**src/rtl/vga_pkg.sv**
```systemverilog
// Shared constants and payload types for the VGA frame reader slice.
package vga_pkg;

   // 640x480@60 raster timing
   localparam int unsigned H_ACTIVE = 640;
   localparam int unsigned H_FP     = 16;
   localparam int unsigned H_SYNC   = 96;
   localparam int unsigned H_BP     = 48;
   localparam int unsigned H_TOTAL  = H_ACTIVE + H_FP + H_SYNC + H_BP;
   localparam int unsigned V_ACTIVE = 480;
   localparam int unsigned V_FP     = 10;
   localparam int unsigned V_SYNC   = 2;
   localparam int unsigned V_BP     = 33;
   localparam int unsigned V_TOTAL  = V_ACTIVE + V_FP + V_SYNC + V_BP;

   // Centred image geometry and RAM sizing
   localparam int unsigned IMG_W  = 320;
   localparam int unsigned IMG_H  = 240;
   localparam int unsigned X_OFF  = 160;
   localparam int unsigned Y_OFF  = 120;
   localparam int unsigned ADDR_W = 17;
   localparam int unsigned PIX_W  = 8;
   localparam int unsigned CNT_W  = 10;

   // Sync pulses are active low
   localparam logic SYNC_ACTIVE = 1'b0;

   // Control flags that travel alongside a pixel through the read pipeline
   typedef struct packed {
      logic active;
      logic hs;
      logic vs;
      logic rd;
   } pix_flags_t;

   localparam pix_flags_t FLAGS_RST = '{active: 1'b0, hs: ~SYNC_ACTIVE, vs: ~SYNC_ACTIVE, rd: 1'b0};

endpackage

```
**src/rtl/vga_frame_reader_if.sv**
```systemverilog
// Frame-buffer read port plus VGA sink signals of the frame reader.
interface vga_frame_reader_if;
   import vga_pkg::*;

   logic              img_valid;
   logic [ADDR_W-1:0] mem_addr;
   logic              mem_rd_en;
   logic [PIX_W-1:0]  mem_data;
   logic              vga_hs;
   logic              vga_vs;
   logic              vga_de;
   logic [PIX_W-1:0]  vga_r;
   logic [PIX_W-1:0]  vga_g;
   logic [PIX_W-1:0]  vga_b;
   logic              frame_start;

   modport master (
      input  img_valid, mem_data,
      output mem_addr, mem_rd_en, vga_hs, vga_vs, vga_de, vga_r, vga_g, vga_b, frame_start
   );

   modport slave (
      output img_valid, mem_data,
      input  mem_addr, mem_rd_en, vga_hs, vga_vs, vga_de, vga_r, vga_g, vga_b, frame_start
   );

endinterface

```
**src/rtl/vga_timing.sv**
```systemverilog
// Raster counters with sync, active-video, image-window and frame-start decode.
module vga_timing
   import vga_pkg::*;
#(
   parameter int unsigned H_ACT    = H_ACTIVE,
   parameter int unsigned H_FRONT  = H_FP,
   parameter int unsigned H_PULSE  = H_SYNC,
   parameter int unsigned H_BACK   = H_BP,
   parameter int unsigned V_ACT    = V_ACTIVE,
   parameter int unsigned V_FRONT  = V_FP,
   parameter int unsigned V_PULSE  = V_SYNC,
   parameter int unsigned V_BACK   = V_BP,
   parameter int unsigned IMG_COLS = IMG_W,
   parameter int unsigned IMG_ROWS = IMG_H,
   parameter int unsigned COL_OFF  = X_OFF,
   parameter int unsigned ROW_OFF  = Y_OFF
) (
   input  logic clk,
   input  logic reset,
   output logic active_c,
   output logic hs_c,
   output logic vs_c,
   output logic win_c,
   output logic origin_c,
   output logic frame_start
);

   localparam int unsigned H_TOT = H_ACT + H_FRONT + H_PULSE + H_BACK;
   localparam int unsigned V_TOT = V_ACT + V_FRONT + V_PULSE + V_BACK;

   localparam logic [CNT_W-1:0] H_LAST = CNT_W'(H_TOT - 1);
   localparam logic [CNT_W-1:0] V_LAST = CNT_W'(V_TOT - 1);
   localparam logic [CNT_W-1:0] H_VIS  = CNT_W'(H_ACT);
   localparam logic [CNT_W-1:0] V_VIS  = CNT_W'(V_ACT);
   localparam logic [CNT_W-1:0] HS_BEG = CNT_W'(H_ACT + H_FRONT);
   localparam logic [CNT_W-1:0] HS_END = CNT_W'(H_ACT + H_FRONT + H_PULSE);
   localparam logic [CNT_W-1:0] VS_BEG = CNT_W'(V_ACT + V_FRONT);
   localparam logic [CNT_W-1:0] VS_END = CNT_W'(V_ACT + V_FRONT + V_PULSE);
   localparam logic [CNT_W-1:0] X_BEG  = CNT_W'(COL_OFF);
   localparam logic [CNT_W-1:0] X_END  = CNT_W'(COL_OFF + IMG_COLS);
   localparam logic [CNT_W-1:0] Y_BEG  = CNT_W'(ROW_OFF);
   localparam logic [CNT_W-1:0] Y_END  = CNT_W'(ROW_OFF + IMG_ROWS);

   logic [CNT_W-1:0] h_cnt;
   logic [CNT_W-1:0] v_cnt;

   // Horizontal counter wraps every line; vertical counter steps on each horizontal wrap.
   always_ff @(posedge clk) begin
      if (reset) begin
         h_cnt <= '0;
         v_cnt <= '0;
      end else if (h_cnt == H_LAST) begin
         h_cnt <= '0;
         v_cnt <= (v_cnt == V_LAST) ? '0 : v_cnt + 1'b1;
      end else begin
         h_cnt <= h_cnt + 1'b1;
      end
   end

   // Position decode for the current counter value.
   always_comb begin
      active_c = (h_cnt < H_VIS) && (v_cnt < V_VIS);
      hs_c     = ((h_cnt >= HS_BEG) && (h_cnt < HS_END)) ? SYNC_ACTIVE : ~SYNC_ACTIVE;
      vs_c     = ((v_cnt >= VS_BEG) && (v_cnt < VS_END)) ? SYNC_ACTIVE : ~SYNC_ACTIVE;
      win_c    = (h_cnt >= X_BEG) && (h_cnt < X_END) && (v_cnt >= Y_BEG) && (v_cnt < Y_END);
      origin_c = (h_cnt == '0) && (v_cnt == '0);
   end

   // Frame-start pulse, one cycle behind the origin position.
   always_ff @(posedge clk) begin
      if (reset) frame_start <= 1'b0;
      else       frame_start <= origin_c;
   end

endmodule

```
**src/rtl/vga_frame_reader.sv**
```systemverilog
// Streams the centred grayscale image from a 1-cycle-latency RAM to a VGA sink.
module vga_frame_reader
   import vga_pkg::*;
#(
   parameter int unsigned H_ACT    = H_ACTIVE,
   parameter int unsigned H_FRONT  = H_FP,
   parameter int unsigned H_PULSE  = H_SYNC,
   parameter int unsigned H_BACK   = H_BP,
   parameter int unsigned V_ACT    = V_ACTIVE,
   parameter int unsigned V_FRONT  = V_FP,
   parameter int unsigned V_PULSE  = V_SYNC,
   parameter int unsigned V_BACK   = V_BP,
   parameter int unsigned IMG_COLS = IMG_W,
   parameter int unsigned IMG_ROWS = IMG_H,
   parameter int unsigned COL_OFF  = X_OFF,
   parameter int unsigned ROW_OFF  = Y_OFF
) (
   input logic                 clk,
   input logic                 reset,
   vga_frame_reader_if.master  bus
);

   logic              active_c;
   logic              hs_c;
   logic              vs_c;
   logic              win_c;
   logic              origin_c;
   logic              rd_c;
   logic              show_img;
   logic [ADDR_W-1:0] addr_cnt;
   pix_flags_t        s1;
   pix_flags_t        s2;

   vga_timing #(
      .H_ACT    (H_ACT),
      .H_FRONT  (H_FRONT),
      .H_PULSE  (H_PULSE),
      .H_BACK   (H_BACK),
      .V_ACT    (V_ACT),
      .V_FRONT  (V_FRONT),
      .V_PULSE  (V_PULSE),
      .V_BACK   (V_BACK),
      .IMG_COLS (IMG_COLS),
      .IMG_ROWS (IMG_ROWS),
      .COL_OFF  (COL_OFF),
      .ROW_OFF  (ROW_OFF)
   ) u_timing (
      .clk         (clk),
      .reset       (reset),
      .active_c    (active_c),
      .hs_c        (hs_c),
      .vs_c        (vs_c),
      .win_c       (win_c),
      .origin_c    (origin_c),
      .frame_start (bus.frame_start)
   );

   // A read is due for every window pixel of a frame that was declared valid at its origin.
   assign rd_c = win_c & show_img;

   // Decide once per frame whether to show the image, so mid-frame changes wait a frame.
   always_ff @(posedge clk) begin
      if (reset)         show_img <= 1'b0;
      else if (origin_c) show_img <= bus.img_valid;
   end

   // Raster-order address: one increment per issued read, restarted at every frame origin.
   always_ff @(posedge clk) begin
      if (reset)         addr_cnt <= '0;
      else if (origin_c) addr_cnt <= '0;
      else if (rd_c)     addr_cnt <= addr_cnt + 1'b1;
   end

   // Stage 1: issue the RAM read and capture the position flags; address holds between reads.
   always_ff @(posedge clk) begin
      if (reset) begin
         bus.mem_rd_en <= 1'b0;
         bus.mem_addr  <= '0;
         s1            <= FLAGS_RST;
      end else begin
         bus.mem_rd_en <= rd_c;
         if (rd_c) bus.mem_addr <= addr_cnt;
         s1 <= '{active: active_c, hs: hs_c, vs: vs_c, rd: rd_c};
      end
   end

   // Stage 2: flags wait one cycle while the RAM produces the pixel.
   always_ff @(posedge clk) begin
      if (reset) s2 <= FLAGS_RST;
      else       s2 <= s1;
   end

   // Stage 3: register the sink outputs; grey goes to all three channels, everything else is black.
   always_ff @(posedge clk) begin
      if (reset) begin
         bus.vga_hs <= ~SYNC_ACTIVE;
         bus.vga_vs <= ~SYNC_ACTIVE;
         bus.vga_de <= 1'b0;
         bus.vga_r  <= '0;
         bus.vga_g  <= '0;
         bus.vga_b  <= '0;
      end else begin
         bus.vga_hs <= s2.hs;
         bus.vga_vs <= s2.vs;
         bus.vga_de <= s2.active;
         bus.vga_r  <= s2.rd ? bus.mem_data : '0;
         bus.vga_g  <= s2.rd ? bus.mem_data : '0;
         bus.vga_b  <= s2.rd ? bus.mem_data : '0;
      end
   end

endmodule

```
**src/flat_wrapper.sv**
```systemverilog
// flat-port wrapper written by rule: the top's interface ports become plain ports
module vga_frame_reader_flat import vga_pkg::*;
#(
   parameter int unsigned H_ACT    = H_ACTIVE,
   parameter int unsigned H_FRONT  = H_FP,
   parameter int unsigned H_PULSE  = H_SYNC,
   parameter int unsigned H_BACK   = H_BP,
   parameter int unsigned V_ACT    = V_ACTIVE,
   parameter int unsigned V_FRONT  = V_FP,
   parameter int unsigned V_PULSE  = V_SYNC,
   parameter int unsigned V_BACK   = V_BP,
   parameter int unsigned IMG_COLS = IMG_W,
   parameter int unsigned IMG_ROWS = IMG_H,
   parameter int unsigned COL_OFF  = X_OFF,
   parameter int unsigned ROW_OFF  = Y_OFF
)
  (clk, reset, bus_img_valid, bus_mem_data, bus_mem_addr, bus_mem_rd_en, bus_vga_hs, bus_vga_vs, bus_vga_de, bus_vga_r, bus_vga_g, bus_vga_b, bus_frame_start);
  vga_frame_reader_if bus_i ();
  input logic clk;
  input logic reset;
  input wire logic [$bits(bus_i.img_valid)-1:0] bus_img_valid;
  input wire logic [$bits(bus_i.mem_data)-1:0] bus_mem_data;
  output wire logic [$bits(bus_i.mem_addr)-1:0] bus_mem_addr;
  output wire logic [$bits(bus_i.mem_rd_en)-1:0] bus_mem_rd_en;
  output wire logic [$bits(bus_i.vga_hs)-1:0] bus_vga_hs;
  output wire logic [$bits(bus_i.vga_vs)-1:0] bus_vga_vs;
  output wire logic [$bits(bus_i.vga_de)-1:0] bus_vga_de;
  output wire logic [$bits(bus_i.vga_r)-1:0] bus_vga_r;
  output wire logic [$bits(bus_i.vga_g)-1:0] bus_vga_g;
  output wire logic [$bits(bus_i.vga_b)-1:0] bus_vga_b;
  output wire logic [$bits(bus_i.frame_start)-1:0] bus_frame_start;
  assign bus_i.img_valid = bus_img_valid;
  assign bus_i.mem_data = bus_mem_data;
  assign bus_mem_addr = bus_i.mem_addr;
  assign bus_mem_rd_en = bus_i.mem_rd_en;
  assign bus_vga_hs = bus_i.vga_hs;
  assign bus_vga_vs = bus_i.vga_vs;
  assign bus_vga_de = bus_i.vga_de;
  assign bus_vga_r = bus_i.vga_r;
  assign bus_vga_g = bus_i.vga_g;
  assign bus_vga_b = bus_i.vga_b;
  assign bus_frame_start = bus_i.frame_start;
  vga_frame_reader #(.H_ACT(H_ACT), .H_FRONT(H_FRONT), .H_PULSE(H_PULSE), .H_BACK(H_BACK), .V_ACT(V_ACT), .V_FRONT(V_FRONT), .V_PULSE(V_PULSE), .V_BACK(V_BACK), .IMG_COLS(IMG_COLS), .IMG_ROWS(IMG_ROWS), .COL_OFF(COL_OFF), .ROW_OFF(ROW_OFF)) u_core (.clk(clk), .reset(reset), .bus(bus_i));
endmodule
```
**config.mk**
```make
export PLATFORM = ihp-sg13g2
export DESIGN_NAME = vga_frame_reader_flat
export DESIGN_NICKNAME = d
export VERILOG_FILES = /design/src/rtl/vga_pkg.sv /design/src/rtl/vga_frame_reader_if.sv /design/src/rtl/vga_timing.sv /design/src/rtl/vga_frame_reader.sv /design/src/flat_wrapper.sv
export SDC_FILE = /design/constraint.sdc
export NUM_CORES = 1
export LEC_CHECK = 0
export BUFFER_PORTS_ARGS = -buffer_cell sg13g2_buf_1
export CORE_MARGIN = 25
export CORE_UTILIZATION = 30
export DETAILED_ROUTE_END_ITERATION = 10
export PLACE_DENSITY_LB_ADDON = 0.3
export SLEW_MARGIN = 15
export SYNTH_ARGS = -nofsm -noshare
export SYNTH_HDL_FRONTEND = slang
export SYNTH_SLANG_ARGS = --single-unit
```
**constraint.sdc**
```tcl
create_clock -name clk -period 2.4 [get_ports clk]
set_input_delay 0 -clock clk [delete_from_list [all_inputs] [get_ports clk]]
set_output_delay 0 -clock clk [all_outputs]
set_load 0.01 [all_outputs]
```
# Yosys cells after proc, flatten, opt, wreduce, memory -nomap -nowiden
# Cells that the tools add are included.
[word_totals] out_inout_bits=46 mem_bits_ro=0 memories=0 latch_bits=0 wordCells=50 register_bits=75 ram_bits=0 inputBits=11
[op_classes] reduce_logical=12 bitwise_logic=2 div=0 add_sub_neg=3 multipliers=0 muxes=3 shift=0 n_eq_ne=2 order_cmp=10
[op_table] op="$lt 10x9->1 const B" n=4
[op_table] op="$add 10x1->10 const B" n=2
[op_table] op="$eq 10x10->1 const B" n=2
[op_table] op="$logic_not 10->1" n=2
[op_table] op="$lt 10x10->1 const B" n=2
[op_table] op="$add 17x1->17 const B" n=1
[op_table] op="$ge 10x10->1 const B" n=1
[op_table] op="$ge 10x7->1 const B" n=1
[op_table] op="$ge 10x8->1 const B" n=1
[op_table] op="$ge 10x9->1 const B" n=1
[op_table] op="$mux 10" n=1
[op_table] op="$logic_and 1x1->1" n=7
[op_table] op="$reduce_or 2->1" n=3
[op_table] op="$mux 1" n=2
[op_table] op="$and 1x1->1" n=1
[op_table] op="$not 1->1" n=1

# Logic depth before layout (Yosys ltp)
[depth] depth_word=5 depth_mapped=9

# Modules after synthesis
# From an unflattened synthesis, not the netlist that was laid out.
[unflattened] cells_unflattened=375 hier_area_um2=6464.7
[modules_own_cells] mod="vga_frame_reader" area_each_um2=4169.5 cells_each=224 seq_area_each_um2=2645.4 instances=1
[modules_own_cells] mod="vga_timing" area_each_um2=2295.2 cells_each=151 seq_area_each_um2=1028.8 instances=1

# Worst setup path before layout
# OpenSTA, ideal clock, no wires.
[synth_timing] kind="reg2reg" start="register u_core.u_timing.h_cnt[0]" end="register u_core.u_timing.v_cnt[9]" t_required_ns=2.276 stages_incl_launch_ff=7 arrival_ns=1.126 period_less_slack_ns=1.249 slack_ns=1.151 cell_sequence="dfrbpq_1 > nand4_1 > or4_1 > buf_4 > or2_1 > or3_1 > a21oi_1"
[synth_between] elab_chain_len=1
[synth_rtl] element="start, declared" line="vga_timing.sv:44" source="logic [CNT_W-1:0] h_cnt;"
[synth_rtl] element="start signal, assigned" line="vga_timing.sv:56" source="h_cnt <= h_cnt + 1'b1;"
[synth_rtl] element="$eq 10x10->1" line="vga_timing.sv:52" source="end else if (h_cnt == H_LAST) begin"
[synth_rtl] element="end signal, assigned" line="vga_timing.sv:54" source="v_cnt <= (v_cnt == V_LAST) ? '0 : v_cnt + 1'b1;"
[synth_rtl] element="end, declared" line="vga_timing.sv:45" source="logic [CNT_W-1:0] v_cnt;"
# No other way between the ends.
# A chain may end at the register's enable or synchronous reset.

# Worst setup path after layout
[layout_timing] start="register u_core.u_timing.h_cnt[5]" end="register u_core.addr_cnt[12]"
[layout_between] elab_chain_len=5 elab_cells_between_ends=9 classes_between="order compare (2); bitwise (1); reduce/logical (6)"
[layout_rtl] element="$ge 10x8->1 or $lt 10x9->1 (tied branches)" line="vga_timing.sv:65" source="win_c = (h_cnt >= X_BEG) && (h_cnt < X_END) && (v_cnt >= Y_BEG) && (v_cnt < Y_END);"
[layout_rtl] element="$logic_and 1x1->1 (3 in a row)" line="vga_timing.sv:65"
[layout_rtl] element="$and 1x1->1" line="vga_frame_reader.sv:59" source="assign rd_c = win_c & show_img;"
[layout_rtl] element="end signal, assigned" line="vga_frame_reader.sv:71" source="else if (rd_c) addr_cnt <= addr_cnt + 1'b1;"
[layout_rtl] element="end, declared" line="vga_frame_reader.sv:30" source="logic [ADDR_W-1:0] addr_cnt;"
# Several ways; a longest one is shown, not always the timed one.

==> results.json <==
{
  "crit_chain": "nor4_1 -> nand4_1 -> o21ai_1 -> buf_1 -> a21oi_1",
  "max_freq_ghz": 0.6121,
  "htree_levels": 4,
  "worstSetupStartpointType": "flop",
  "layout_commonest_cell": "buf_1",
  "ys_seq_elements": 75,
  "pin_count": 57,
  "overflow": 0,
  "synth_top_cell_by_area": "dfrbpq_1",
  "ir_worst_vdd_v": 0.002987,
  "slew_headroom": 0.7943,
  "power.total_mw": 3.162,
  "die_y_um": 196.3,
  "grt_max_degree": 17,
  "cts.clk_slew.worst_paths_ns": 0.03,
  "syn_area_sq_um": 6421,
  "cts_tree": "built",
  "grt_pass1_vias": 2758,
  "vias": 2729,
  "syn_avg_cell_area_sq_um": 17.21,
  "drt_pre_antenna_iters": 4,
  "synthCells": 373,
  "drt_iter0_drc": 98,
  "grt_usage": 0.03961,
  "cp_slowest_cell": "o21ai_1",
  "critPathBufInv": 1,
  "hold_path.class": "input port to flop",
  "slowest_delay_ns": 0.50,
  "netlist.area_leader.share": 0.5722,
  "antenna_left": 0,
  "p_leak_nw": 832.9,
  "cts_buffer_depth": 2,
  "yosysSeqAreaShare": 0.5722,
  "die_w_um": 196.3,
  "fin_crit_sh": 0.6807,
  "drv_fanout": 1,
  "finalSetupViolCount": 0,
  "rsz0062_at_grt": "false",
  "top_layer_used": "Metal4",
  "cp-end-kind": "flop",
  "gp_congestion": 0.5874,
  "yosysWarnings": 1,
  "tns_ns": 0,
  "core-area_sq_um": 20890,
  "wl_metal2_mm": 5.804,
  "hold_viol": 0,
  "synth.distinct_cells": 28,
  "insertion_delay_ns": 0.30,
  "status": "finished, violations left",
  "grt_pass1_wl_mm": 17.40,
  "fin_crit_ns": 1.634,
  "drc": 0,
  "reg2reg_slack_ns": 0.77,
  "via_per_inst": 5.208,
  "taps": 0,
  "arrival_ns": 1.80,
  "layout_common_cells": "buf_1, dfrbpq_1, tiehi",
  "diodes": 0,
  "cp_max_fo": 8,
  "antenna_found_initial": 0,
  "finish.net_count": 532,
  "path_class": "flop to flop",
  "wl_per_cell_um": 20.49,
  "netlist_top_cells_area": "dfrbpq_1, a21oi_1, nand2_1, xnor2_1, a21o_1",
  "post-cts-setup-buffers": 0,
  "syn2layout_area_growth_pct": 27.83,
  "power_density_nw_per_um2": 385.2,
  "wl_metal4_um": 152,
  "postCtsResizedCells": 0,
  "cts_made_buffers": 17,
  "portBuffers": 56,
  "dr_wl_metal3_mm": 4.782,
  "cts_sinks": 75,
  "dieArea_sq_um": 38530,
  "cts_root_buf": "buf_8",
  "max_slew.worst_pin.slew_ns": 0.5157,
  "start_util": 0.3074,
  "violations": "max-fanout violations",
  "finalClockSkew_ns": 0.008921,
  "placementRows": 38,
  "required_ns": 2.57,
  "final-max-slew-violation-count": 0,
  "drive_gt1_frac": 0.03817,
  "crit_family": "compound AO/OA/AOI/OAI gates",
  "place_hpwl_mm": 8.221,
  "drv_cap": 0,
  "routed_wl_mm": 10.74
}
report_power, final:
group          switching, mW  internal, mW
registers            0.00466          1.69
logic                 0.0360        0.0210
clock network          0.409          1.00
total                  0.450          2.71
Yosys cell counts, drive strengths merged:
master,count
a21o,16
a21oi,36
a221oi,1
and2,15
and3,5
and4,5
buf,33
dfrbpq,75
inv,25
nand2,28
nand2b,17
nand3,21
nand3b,1
nand4,11
nor2,25
nor2b,4
nor3,10
nor4,9
o21ai,6
or2,8
or3,1
or4,1
tiehi,1
xnor2,14
xor2,5
final timing paths:
check,start,to,depth (start not counted)
worst min-delay path,bus_mem_data[2],u_core.bus.vga_r[2],3
worst min register to register,u_core.s1[3],u_core.s2[3],1
worst max register to register,u_core.u_timing.h_cnt[5],u_core.addr_cnt[12],5
worst max-delay path,u_core.u_timing.h_cnt[5],u_core.addr_cnt[12],5
cell families after synthesis:
| family | Yosys count | share of synthesized area |
|---|---|---|
| other | 1 | 0.001130 |
| AO/OA/AOI/OAI | 59 | 0.09325 |
| AND/OR/NAND/NOR | 161 | 0.2289 |
| buffers and inverters | 58 | 0.06160 |
| XOR/XNOR | 19 | 0.04295 |
| flip-flops | 75 | 0.5722 |
metal layers:
layer,global-route usage,vias up
Metal4,0,0
Metal3,0.05945,31
Metal2,0.1039,1175
Metal5,0,-
Metal1,-,1523
registers in the layout, indices dropped and copies added, names as in the netlist:
name                         cells
u_core.addr_cnt                 17
u_core.bus.mem_addr             17
u_core.u_timing.h_cnt           10
u_core.u_timing.v_cnt           10
u_core.bus.vga_r                 8
u_core.s1                        4
u_core.s2                        4
u_core.bus.vga_de                1
u_core.bus.vga_hs                1
u_core.bus.vga_vs                1
u_core.show_img                  1
u_core.u_timing.frame_start      1
timing repair:
item                                    CTS  global route
hold buffers                             10             0
endpoints found under the hold margin    11             0
endpoints found under the setup margin    0             0
worst reg2reg max path, stage delays in order, from the launching register on:
cell and delay, ns:
dfrbpq_1 0.21, nor4_1 0.22, nand4_1 0.27, o21ai_1 0.50, buf_1 0.25, a21oi_1 0.06
metrics by stage:
stage,area (sq um),util,hold slack (ns),cells,setup slack (ns)
finish,8208,0.3929,0.2272,524,0.7663
global route,8208,0.3929,0.2005,524,0.6094
CTS,8208,0.3929,0.2112,524,0.7763
detailed placement,7268,0.3479,0.1467,492,0.7873
global placement,7268,0.3479,0.1482,492,0.8033
floorplan,6958,-,0.08654,447,1.151
layout make-up:
class                           count  area, sq um
Tie cell                           75        544.3
Multi-Input combinational cell    239         2344
Clock buffer                       17        749.3
Sequential cell                    75         3674
Fill cell                        1301        12680
Clock inverter                      5        27.22
Inverter                           25        136.1
Timing Repair Buffer               88        733.0
No activity file was read; power rests on OpenSTA's default activity.
